[src/rtl/divisor_secuencial.sv]
// Sequential signed divider: restoring shift-subtract, one quotient bit per clock.
// Optional DIVISOR_EARLY_EXIT_EN finishes a divide-by-zero in a single cycle.
module divisor_secuencial #(
  parameter int n = 8
) (
  input  logic         clk,
  input  logic         rst,
  input  logic         start,
  input  logic [n-1:0] A,
  input  logic [n-1:0] B,
  output logic [n-1:0] out,
  output logic [n-1:0] residuo,
  output logic         busy,
  output logic         done,
  output logic         overflow,
  output logic         car
);

  localparam int CW = $clog2(n) + 1;
  localparam logic [n-1:0] ZERO_C = {n{1'b0}};
  localparam logic [n-1:0] ONES_C = {n{1'b1}};
  localparam logic [n-1:0] MIN_C  = {1'b1, {(n-1){1'b0}}};

  typedef enum logic [1:0] {
    IDLE = 2'd0,
    CALC = 2'd1,
    FIX  = 2'd2,
    DONE = 2'd3
  } state_t;

  state_t         state_r, state_s;
  logic [n-1:0]   a_r, b_r, q_r, bmag_r, rem_r;
  logic           sign_q_r, sign_r_r;
  logic [CW-1:0]  cnt_r;
  logic           bzero_s, busy_s, done_s;
  logic [n:0]     shifted_s, diff_s;

  function automatic logic [n-1:0] neg2(input logic [n-1:0] v);
    return ~v + {{(n-1){1'b0}}, 1'b1};
  endfunction

  // |MIN| = 2^(n-1) is representable in the n-bit unsigned magnitude
  function automatic logic [n-1:0] abs2(input logic [n-1:0] v);
    return v[n-1] ? neg2(v) : v;
  endfunction

  assign bzero_s   = (B == ZERO_C);
  assign shifted_s = {rem_r, q_r[n-1]};
  assign diff_s    = shifted_s - {1'b0, bmag_r};
  assign car       = 1'b0;

  // State register with registered handshake outputs
  always_ff @(posedge clk or posedge rst) begin
    if (rst) begin
      state_r <= IDLE;
      busy    <= 1'b0;
      done    <= 1'b0;
    end else begin
      state_r <= state_s;
      busy    <= busy_s;
      done    <= done_s;
    end
  end

  // Next-state logic
  always_comb begin
    state_s = state_r;
    case (state_r)
      IDLE, DONE: begin
        if (start) begin
`ifdef DIVISOR_EARLY_EXIT_EN
          if (bzero_s) state_s = DONE;
          else         state_s = CALC;
`else
          state_s = CALC;
`endif
        end else begin
          state_s = IDLE;
        end
      end
      CALC: begin
        if (cnt_r == CW'(n-1)) state_s = FIX;
        else                   state_s = CALC;
      end
      FIX:     state_s = DONE;
      default: state_s = IDLE;
    endcase
  end

  // Handshake outputs decoded from the upcoming state so they register in step with it
  always_comb begin
    busy_s = 1'b0;
    done_s = 1'b0;
    case (state_s)
      CALC, FIX: busy_s = 1'b1;
      DONE:      done_s = 1'b1;
      default: begin
        busy_s = 1'b0;
        done_s = 1'b0;
      end
    endcase
  end

  // Datapath: operand capture, iteration, sign fix-up and result registers
  always_ff @(posedge clk or posedge rst) begin
    if (rst) begin
      a_r      <= ZERO_C;
      b_r      <= ZERO_C;
      q_r      <= ZERO_C;
      bmag_r   <= ZERO_C;
      rem_r    <= ZERO_C;
      cnt_r    <= {CW{1'b0}};
      sign_q_r <= 1'b0;
      sign_r_r <= 1'b0;
      out      <= ZERO_C;
      residuo  <= ZERO_C;
      overflow <= 1'b0;
    end else begin
      case (state_r)
        IDLE, DONE: begin
          if (start) begin
            a_r      <= A;
            b_r      <= B;
            q_r      <= abs2(A);
            bmag_r   <= abs2(B);
            rem_r    <= ZERO_C;
            cnt_r    <= {CW{1'b0}};
            sign_q_r <= A[n-1] ^ B[n-1];
            sign_r_r <= A[n-1];
`ifdef DIVISOR_EARLY_EXIT_EN
            if (bzero_s) begin
              out      <= ZERO_C;
              residuo  <= A;
              overflow <= 1'b1;
            end
`endif
          end
        end
        CALC: begin
          cnt_r <= cnt_r + CW'(1);
          // q_r shifts dividend bits out the top and quotient bits in the bottom
          if (!diff_s[n]) begin
            rem_r <= diff_s[n-1:0];
            q_r   <= {q_r[n-2:0], 1'b1};
          end else begin
            rem_r <= shifted_s[n-1:0];
            q_r   <= {q_r[n-2:0], 1'b0};
          end
        end
        FIX: begin
          if (b_r == ZERO_C) begin
            out      <= ZERO_C;
            residuo  <= a_r;
            overflow <= 1'b1;
          end else begin
            // MIN / -1 yields magnitude 2^(n-1), which already wraps to MIN
            out      <= sign_q_r ? neg2(q_r) : q_r;
            residuo  <= sign_r_r ? neg2(rem_r) : rem_r;
            overflow <= (a_r == MIN_C) && (b_r == ONES_C);
          end
        end
        default: begin
          cnt_r <= cnt_r;
        end
      endcase
    end
  end

endmodule

[config.mk]
export PLATFORM = asap7
export DESIGN_NAME = divisor_secuencial
export DESIGN_NICKNAME = d
export VERILOG_FILES = /design/src/rtl/divisor_secuencial.sv
export SDC_FILE = /design/constraint.sdc
export NUM_CORES = 1
export LEC_CHECK = 0
export ABC_AREA = 1
export BUFFER_PORTS_ARGS = -buffer_cell BUFx2_ASAP7_75t_R
export CORE_AREA = 1 1 14.6 14.8
export CORNER = TC
export DETAILED_ROUTE_END_ITERATION = 7
export DIE_AREA = 0 0 15.6 15.8
export GPL_TIMING_DRIVEN = 0
export HOLD_SLACK_MARGIN = 10.0
export SLEW_MARGIN = 20
export SYNTH_ARGS = -nofsm -noshare
export SYNTH_HDL_FRONTEND = slang
export SYNTH_SLANG_ARGS = --single-unit
export TNS_END_PERCENT = 100
[constraint.sdc]
# times in ps, capacitances in fF
create_clock -name clk -period 560 [get_ports clk]
set_input_delay 0 -clock clk [delete_from_list [all_inputs] [get_ports clk]]
set_output_delay 0 -clock clk [all_outputs]
set_load 5 [all_outputs]
==> results_dict.tcl, run 1 <==
set metrics [dict create \
    htree_levels 3 \
    p_leak_nw 51.81 \
    nets 672 \
    irDropWorstVdd_mv 2.671 \
    finClkSkew_ps 4.299 \
    drc 0 \
    grt-ovfl-total 0 \
    fin_tns_setup_ps 0 \
    synth_flop_cell "DFFASRHQNx1" \
    cts_num_sinks 65 \
    totalPowerFinal_mw 1.039 \
    cts_made_buffers 9 \
    pin_count 39 \
    fillers 943 \
    wl_m2_microns 514 \
    yosys_warnings 1 \
    fmax_mhz 2811 \
    clock_path_buffers 2 \
    die_area_sq_um 246.5 \
    routedWlPerCell_microns 1.667 \
    clk_latency_ps 64 \
    drtIter0Drc 110 \
    hold_start "B[7]" \
    cp_max_fo 9 \
    arrival_ps 400 \
    die_h_microns 15.80 \
    dr_wl_m4_microns 87 \
    rsz0062_at_grt "false" \
    ctsResizeCount 0 \
    gp_congestion 0.5642 \
    first_global_vias 4288 \
    ys_seq_area_share_pct 39.07 \
    synth_largest_area_cell "DFFASRHQNx1" \
    finalCritPeriodShare_pct 63.52 \
    power_density_mw_per_mm2 13320 \
    grt_pass1_wl_microns 2060 \
    placed_area_sq_um 71.84 \
    hp-class "in2reg" \
    endpoint_kind "register" \
    grt.total_usage_pct 6.499 \
    fin_area_sq_um 78.00 \
    slew_violations 0 \
    final_antenna_net_count 0 \
    reg2regPathDepth 10 \
    utilization_pct 42.63 \
    dr_total_vias 4540 \
    core_area_sq_um 183.0 \
    start_kind "register" \
    dieWidth_microns 15.60 \
    rows 50 \
    yosysUniqueCellTypes 34 \
    cts_tree "done" \
    cts_root_buf "BUFx4" \
    antenna-diode-count 0 \
    period_needed_ps 355.7 \
    critPathKind "reg2reg" \
    ys_async_sr_fraction_pct 100.0 \
    syn-cell-area_sq_um 63.07 \
    crit_required_ps 604 \
    syn_avg_cell_area_sq_um 0.1320 \
    cts_setup_buffers 0 \
    synth-seq-cells 65 \
    syn_inst 478 \
    area_growth_pct 23.67 \
    hold_path_depth 5 \
    first_pass_iters 3 \
    max_slew.worst_pin.slew_ps 124.4 \
    grt_max_degree 38 \
    min_to "bmag_r[3]$_DFFE_PP0P_" \
    hold_ws_ps 12.33 \
    dpl.hpwl_microns 993.4 \
    netlist.area_leader.share_pct 39.07 \
    final-setup-viol-count 0 \
    r2r-end "rem_r[6]$_DFFE_PP0P_" \
    reg2reg_slack_ps 204 \
    finalHoldViolCount 0 \
    status "completed" \
    routed-wl-m3_microns 632 \
    via_per_inst 5.997 \
    synthTopCellsByArea "DFFASRHQNx1 39%, NOR2x1 8.2%, AO21x1 6.9%, OAI21x1 6.7%, NAND2x1 6.0%" \
    port_buffers 37 \
    floorplan.initialDensity_pct 34.47 \
    drive_above_1_share_pct 29.98 \
    r2r_start "q_r[7]$_DFFE_PP0P_" \
    max_slew_margin_pct 61.11 \
    cap_violations 0 \
    totalWireLength_microns 1262 \
    clk_pin_slew_ps 22 \
]
==> where the power goes <==
| group | switching [mW] | leakage, nW | internal [mW] |
|---|---|---|---|
| combinational | 0.367 | 38.5 | 0.291 |
| clock | 0.0522 | 2.09 | 0.0484 |
| sequential | 0.0591 | 11.2 | 0.222 |
==> kinds of logic (layout without fill, tap and decap cells) <==
logic type	count (synthesis)	in the layout	synth area share, %
other	2	66	0.1387
adders and majority gates	1	1	0.3236
AOI/OAI and AO/OA	147	147	25.29
DFF	65	65	39.07
buffers and inverters	100	215	8.507
and+or+nand+nor	138	138	20.32
xor gates and xnor gates	25	25	6.357
==> final cells by class <==
type                    instances  area (sq um)  share of cell area, %
plain buffers                  18         1.604                  2.056
clock buffers                  13         1.443                  1.850
clock inverters                 3        0.2770                 0.3551
inverters                      82         3.791                  4.860
multi-input cells             311         32.98                  42.28
flip-flops and latches         65         24.64                  31.59
well taps                     100         2.916                  3.738
tie cells                      66         2.887                  3.701
repair buffers                 99         7.465                  9.570
==> through the flow <==
stage	setup WS (ps)	instances
after detailed placement	202.3	680
after global routing	183.1	757
after floorplan	234.5	542
final	204.3	757
after global placement	206.5	679
after CTS	203.4	756
==> cells in the mapped netlist, types with 3 or more instances <==
| cell | number |
|---|---|
| DFFASRHQNx1 | 65 |
| AO32x1 | 4 |
| AO22x1 | 8 |
| BUFx6f | 3 |
| AO21x1 | 50 |
| AOI22x1 | 3 |
| AND3x1 | 11 |
| NOR2x2 | 6 |
| OAI21x1 | 36 |
| NOR2x1 | 59 |
| OA21x2 | 14 |
| INVx2 | 7 |
| INVx1 | 73 |
| AOI21x1 | 23 |
| NAND2x1 | 43 |
| AND2x2 | 8 |
| AND4x1 | 4 |
| BUFx2 | 12 |
| OAI22x1 | 8 |
| XOR2x2 | 23 |
==> worst max-delay path: stages (launching register included) <==
cell and delay (ps):
DFFASRHQNx1 72, INVx1 34, NOR2x1 27, FAx1 38
INVx1 23, AOI21x1 22, OAI21x1 15, OAI21x1 19
XOR2x2 47, NOR2x1 22, OAI21x1 16
==> worst max path at each step <==
stage                             from                    to  slack, ps  depth (start not counted)
CTS                 q_r[7]$_DFFE_PP0P_  rem_r[6]$_DFFE_PP0P_        203                         10
finish              q_r[7]$_DFFE_PP0P_  rem_r[6]$_DFFE_PP0P_        204                         10
detailed placement  q_r[7]$_DFFE_PP0P_  rem_r[6]$_DFFE_PP0P_        202                         10
floorplan           q_r[7]$_DFFE_PP0P_  rem_r[1]$_DFFE_PP0P_        235                         10
global route        q_r[7]$_DFFE_PP0P_  rem_r[1]$_DFFE_PP0P_        183                         10
global placement    q_r[7]$_DFFE_PP0P_  rem_r[1]$_DFFE_PP0P_        207                         10
==> state kept, by name, summed over array words and instances, names as in the netlist <==
register	flops
overflow	1
cnt_r	4
rem_r	8
sign_q_r	1
q_r	8
bmag_r	7
out	8
b_r	8
state_r	2
done	1
busy	1
a_r	8
residuo	8
==> layer usage <==
layer | up-vias | share of wire [%] | track usage (%)
M5 | 0 | 2.2 | 1.774
M3 | 200 | 50 | 13.22
M6 | 0 | 0 | 0
M4 | 32 | 6.9 | 1.685
M1 | 1821 | - | -
M2 | 2487 | 41 | 14.99
M7 | - | 0 | 0
==> what timing repair did <==
action	CTS	global route
endpoints found under the hold margin	97	1
setup endpoints to repair	0	0
hold buffers	60	1
==> layout by cell type, fill, tap and decap left out, drive strengths merged, types with 11 or more instances in the layout <==
master,count
OAI21,36
INV,85
XOR2,23
NOR2,65
AO21,50
AND3,11
OA21,14
BUF,130
AOI21,23
TIEHI,65
NAND2,44
DFFASRHQN,65
No activity file was read; power rests on OpenSTA's default activity.
==> run 2: changes to the inputs <==
==> constraint.sdc (replaced) <==
# times in ps, capacitances in fF
create_clock -name clk -period 285 [get_ports clk]
set_input_delay 0 -clock clk [delete_from_list [all_inputs] [get_ports clk]]
set_output_delay 0 -clock clk [all_outputs]
set_load 5 [all_outputs]
==> run 2 against run 1 <==
Compared with the run above:
- the flow now finishes with violations (negative setup slack)
- design area increased by 2.7%
- final cell count increased by 2.6%
- non-clock buffer count increased by 21
- core utilization up 1.1 points
- clock skew up 0.27 ps
- worst setup slack worse by 220 ps
- count of clock-buffer cells in the layout shrank 2
- first-iteration DRC count shrank 26%
- register-to-register slack worse by 220 ps
==> results_dict.tcl, run 2 (synthesis gave the netlist of run 1 again) <==
set metrics [dict create \
    clk_pin_slew_ps 21 \
    first_global_vias 4532 \
    critPathKind "reg2reg" \
    hold_path_depth 5 \
    nets 694 \
    status "complete, but fails checks" \
    fin_area_sq_um 80.10 \
    pin_count 39 \
    placed_area_sq_um 71.91 \
    max_slew.worst_pin.slew_ps 126.7 \
    reg2regPathDepth 10 \
    grt-ovfl-total 0 \
    slew_violations 0 \
    grt_max_degree 38 \
    clk_latency_ps 62 \
    rsz0062_at_grt "true" \
    hold_start "start" \
    dieWidth_microns 15.60 \
    crit_required_ps 327 \
    final_common_cell "BUFx2" \
    drtIter0Drc 81 \
    antenna-diode-count 0 \
    cts_num_sinks 65 \
    violations "negative setup slack" \
    endpoint_kind "register" \
    start_kind "register" \
    r2r-end "rem_r[7]$_DFFE_PP0P_" \
    final-setup-viol-count 9 \
    dr_total_vias 4714 \
    totalWireLength_microns 1302 \
    finClkSkew_ps 4.568 \
    finalHoldViolCount 0 \
    htree_levels 3 \
    area_growth_pct 27.00 \
    setup_slack_ps -20.69 \
    cp_max_fo 8 \
    grt_pass1_wl_microns 2147 \
    maxUsedRoutingLayer "M5" \
    reg2reg_slack_ps -21 \
    min_to "bmag_r[3]$_DFFE_PP0P_" \
    drc 0 \
    grt.total_usage_pct 6.757 \
    gp_congestion 0.5679 \
    final_antenna_net_count 0 \
    drive_above_1_share_pct 32.64 \
    cts_tree "done" \
    port_buffers 37 \
    finalCritPeriodShare_pct 107.3 \
    clock_path_buffers 2 \
    r2r_start "q_r[7]$_DFFE_PP0P_" \
    cts_made_buffers 9 \
    via_per_inst 6.067 \
    routed-wl-m3_microns 652 \
    arrival_ps 348 \
    die_h_microns 15.80 \
    die_area_sq_um 246.5 \
    period_needed_ps 305.7 \
    hp-class "in2reg" \
    max_slew_margin_pct 60.41 \
    irDropWorstVdd_mv 5.413 \
    dpl.hpwl_microns 1002 \
    cts_root_buf "BUFx4" \
    core_area_sq_um 183.0 \
    wl_m2_microns 528 \
    fmax_mhz 3271 \
    rows 50 \
    dr_wl_m4_microns 88 \
    final_cell_mix "107 x BUFx2, 71 x INVx1, 65 x DFFASRHQNx1, 65 x TIEHIx1, 56 x NOR2x1" \
    place_ws_ps -59.74 \
    first_pass_iters 3 \
    cap_violations 0 \
    p_leak_nw 55.26 \
    routedWlPerCell_microns 1.676 \
    floorplan.initialDensity_pct 34.47 \
    power_density_mw_per_mm2 26060 \
]
## run 2: cell count changes in the layout (fill, tap and decap cells not counted)
cell	delta
BUFx2	-5
NOR2x1	-3
BUFx10	-1
INVx3	+4
XOR2x2	+1
BUFx3	+24
BUFx12f	+1
INVx4	-2
INVx5	-1
NOR2x2	+3
INVx1	-1
## run 2: how the worst max path moves through the flow
stage | slack [ps] | start | endpoint | cells past startpoint
after global placement | -56 | q_r[7]$_DFFE_PP0P_ | rem_r[3]$_DFFE_PP0P_ | 10
after floorplan | -32 | q_r[7]$_DFFE_PP0P_ | rem_r[0]$_DFFE_PP0P_ | 10
after CTS | -21 | q_r[7]$_DFFE_PP0P_ | rem_r[6]$_DFFE_PP0P_ | 10
after detailed placement | -60 | q_r[7]$_DFFE_PP0P_ | rem_r[6]$_DFFE_PP0P_ | 10
final | -21 | q_r[7]$_DFFE_PP0P_ | rem_r[7]$_DFFE_PP0P_ | 10
after global routing | -34 | q_r[7]$_DFFE_PP0P_ | rem_r[7]$_DFFE_PP0P_ | 10
## run 2: area by class of cell
| class | count | area [sq um] |
|---|---|---|
| Buffer | 18 | 1.750 |
| Clock buffer | 11 | 1.166 |
| Clock inverter | 3 | 0.2187 |
| Fill cell | 950 | 102.9 |
| Inverter | 82 | 3.820 |
| Multi-Input combinational cell | 312 | 33.32 |
| Sequential cell | 65 | 24.64 |
| Tap cell | 100 | 2.916 |
| Tie cell | 66 | 2.887 |
| Timing Repair Buffer | 120 | 9.390 |
## run 2: routing by layer
metal  vias to the layer above  track usage, %
M1                        1864               -
M2                        2620           15.44
M3                         198           14.03
M4                          32           1.511
M5                           0           1.892
M6                           0               0
M7                           -               0
## run 2: critical path, cell delays in order, from the launching register on
cell         delay, ps
DFFASRHQNx1         67
INVx2               18
NOR2x2              14
FAx1                29
INVx1               21
AOI21x1             20
OAI21x1             14
OAI21x1             24
XOR2x2              46
NOR2x1              18
OAI21x1             13
## run 2: where the power goes
| group | switching [mW] | leakage, nW | total (mW) | internal, mW |
|---|---|---|---|---|
| sequential | 0.106 | 11.2 | 0.542 | 0.436 |
| clock | 0.0934 | 1.61 | 0.169 | 0.0759 |
| combinational | 0.754 | 42.5 | 1.38 | 0.622 |
## run 2: repair_timing
item                       in CTS  in global routing
hold endpoints to repair       98                  1
pin swaps                      11                  4
gates resized for setup         5                  2
setup endpoints to repair      29                 27
gates cloned                    1                  0
hold buffers                   58                  1
setup buffers                  16                  7
## run 2: per-stage QoR
stage | instances | power (mW) | util (%) | TNS, ps | hold slack [ps]
detailed placement | 680 | 1.824 | 39.30 | -590.8 | 24.46
global route | 777 | 2.177 | 43.78 | -272.7 | 11.69
global placement | 679 | 1.805 | 39.11 | -534.0 | 28.28
CTS | 769 | 2.071 | 43.30 | -169.4 | 10.85
finish | 777 | 2.088 | 43.78 | -166.6 | 14.14
floorplan | 542 | 1.663 | - | -280.5 | 6.982
==> run 3: changes to the inputs <==
--- a/config.mk
+++ b/config.mk
@@ -7,12 +7,15 @@
 export LEC_CHECK = 0
 export ABC_AREA = 1
 export BUFFER_PORTS_ARGS = -buffer_cell BUFx2_ASAP7_75t_R
+export CELL_PAD_IN_SITES_DETAIL_PLACEMENT = 2
+export CELL_PAD_IN_SITES_GLOBAL_PLACEMENT = 2
 export CORE_AREA = 1 1 14.6 14.8
 export CORNER = TC
 export DETAILED_ROUTE_END_ITERATION = 7
 export DIE_AREA = 0 0 15.6 15.8
 export GPL_TIMING_DRIVEN = 0
 export HOLD_SLACK_MARGIN = 10.0
+export PLACE_DENSITY_LB_ADDON = 0.1
 export SLEW_MARGIN = 20
 export SYNTH_ARGS = -nofsm -noshare
 export SYNTH_HDL_FRONTEND = slang
==> run 3 against run 2 <==
Compared with the run above:
- the flow still finishes with violations (negative setup slack)
- combinational power hardly changed
- design area is 0.13% higher
- core utilization is 0.056 points higher
- final cell count is 0.39% lower
- sequential share of layout area hardly changed
- critical endpoint unchanged
==> results_dict.tcl, run 3 (synthesis gave the netlist of run 1 again) <==
set metrics [dict create \
    area_growth_pct 27.16 \
    first_global_vias 4775 \
    pwr-share-seq_pct 25.7 \
    reg2reg_slack_ps -24 \
    cp_max_fo 8 \
    max_slew_margin_pct 77.47 \
    hp-class "in2reg" \
    htree_levels 3 \
    violations "negative setup slack" \
    reg2regPathDepth 10 \
    fin_area_sq_um 80.20 \
    hold_ws_ps 12.72 \
    dr_wl_m4_microns 69 \
    power_frac_clock_pct 8.8 \
    grt_max_degree 32 \
    totalPowerFinal_mw 2.114 \
    first_pass_iters 3 \
    cap_violations 0 \
    comb_power_share_pct 65.5 \
    max_slew.worst_pin.slew_ps 72.10 \
    finalHoldViolCount 0 \
    gp_congestion 0.5617 \
    core_area_sq_um 183.0 \
    arrival_ps 353 \
    grt.total_usage_pct 7.843 \
    final-setup-viol-count 9 \
    drc 0 \
    grt-ovfl-total 0 \
    finClkSkew_ps 4.290 \
    p_leak_nw 55.21 \
    rsz0062_at_grt "true" \
    finalCritPeriodShare_pct 108.3 \
    crit_required_ps 329 \
    crit_top_cell "OAI21x1" \
    critPathKind "reg2reg" \
    floorplan.initialDensity_pct 34.47 \
    clk_latency_ps 63 \
    sw_frac_of_total_pct 45.90 \
    r2r-end "rem_r[7]$_DFFE_PP0P_" \
    setup.worst_path.end "rem_r[7]$_DFFE_PP0P_" \
    r2r_start "q_r[7]$_DFFE_PP0P_" \
    clk_pin_slew_ps 22 \
    fmax_mhz 3239 \
    dpl.hpwl_microns 1148 \
    final_common_cell "BUFx2" \
    cts_made_buffers 9 \
    port_buffers 37 \
    period_needed_ps 308.8 \
    irDropWorstVdd_mv 5.318 \
    wl_m2_microns 646 \
    power_density_mw_per_mm2 26360 \
    totalWireLength_microns 1517 \
    drive_above_1_share_pct 32.49 \
    slowest_stage "DFFASRHQNx1" \
    cts_num_sinks 65 \
    cts_tree "done" \
    crit_chain "INVx2 -> NOR2x2 -> FAx1 -> INVx1 -> AOI21x1 -> OAI21x1 -> OAI21x1 -> XOR2x2 -> NOR2x1 -> OAI21x1" \
    rows 50 \
    fin_cells 774 \
    endpoint_kind "register" \
    clock_path_buffers 2 \
    start_kind "register" \
    nets 691 \
    slew_violations 0 \
    die_h_microns 15.80 \
    placed_area_sq_um 72.23 \
    status "complete, but fails checks" \
    dr_total_vias 4731 \
    routedWlPerCell_microns 1.960 \
    cp_slowest_stage_delay_ps 68 \
    dieWidth_microns 15.60 \
    via_per_inst 6.112 \
    antenna-diode-count 0 \
    final_cell_mix "104 x BUFx2, 71 x INVx1, 65 x DFFASRHQNx1, 65 x TIEHIx1, 56 x NOR2x1" \
    routed-wl-m3_microns 769 \
    dp.cells 681 \
    setup_slack_ps -23.78 \
    internal_power_mw 1.144 \
    switchingPower_mw 0.9703 \
    drtIter0Drc 74 \
    cts_root_buf "BUFx4" \
    pin_count 39 \
    grt_pass1_wl_microns 2419 \
    final_antenna_net_count 0 \
    die_area_sq_um 246.5 \
    startpoint "q_r[7]$_DFFE_PP0P_" \
    place_ws_ps -62.90 \
]
-- run 3: worst min-delay path by stage --
stage / from / endpoint / slack (ps) / depth (start not counted)
detailed placement: rst / cnt_r[3]$_DFFE_PP0P_ / 12 / 2
floorplan: start / state_r[0]$_DFF_PP0_ / 7 / 2
finish: A[0] / a_r[0]$_DFFE_PP0P_ / 13 / 5
global placement: A[1] / a_r[1]$_DFFE_PP0P_ / 28 / 2
CTS: A[0] / a_r[0]$_DFFE_PP0P_ / 10 / 5
global route: A[0] / a_r[0]$_DFFE_PP0P_ / 10 / 5
-- run 3: worst max-delay path: cells and delay by family (launching register included) --
kind            cells  cell delay, ps
xor+xnor            1              45
flops               1              68
fa+ha+maj           1              28
compound gates      4              72
simple gates        2              34
buf+inv             2              40
-- run 3: final cells by class --
type | instances | area [sq um]
buffer | 17 | 1.560
sequential | 65 | 24.64
timing repair buffer | 118 | 9.419
tap | 100 | 2.916
tie | 66 | 2.887
multi-input combinational | 312 | 33.43
clock buffer | 12 | 1.371
clock inverter | 2 | 0.1604
inverter | 82 | 3.820
fill | 1202 | 102.8
-- run 3: what timing repair did --
action / 4_1_cts / 5_1_grt
pin swaps: 9 / 4
setup endpoints to repair: 31 / 25
hold buffers: 57 / 0
setup buffers: 16 / 6
hold endpoints to repair: 98 / 0
resized for setup: 3 / 5
gates cloned: 1 / 0
-- run 3: through the flow --
stage	util (%)	TNS (ps)
2_1_floorplan	-	-280.5
3_3_place_gp	39.11	-624.2
3_5_place_dp	39.47	-681.3
4_1_cts	43.50	-182.0
5_1_grt	43.83	-307.3
6_report	43.83	-184.8
-- run 3: power groups by stage --
stage                     registers, mW  logic, mW  clock network, mW
after global routing              0.553       1.46              0.198
after CTS                         0.546       1.37              0.190
final                             0.544       1.38              0.186
after detailed placement          0.565       1.28                  0
after global placement            0.563       1.26                  0
after floorplan                   0.542       1.12                  0
-- run 3: metal layers --
metal | up-vias | track usage [%] | share of wire, %
M3 | 120 | 16.39 | 51
M7 | - | 0 | 0
M4 | 28 | 2.019 | 4.5
M5 | 0 | 1.724 | 2.2
M2 | 2726 | 17.96 | 43
M1 | 1857 | - | -
M6 | 0 | 0 | 0
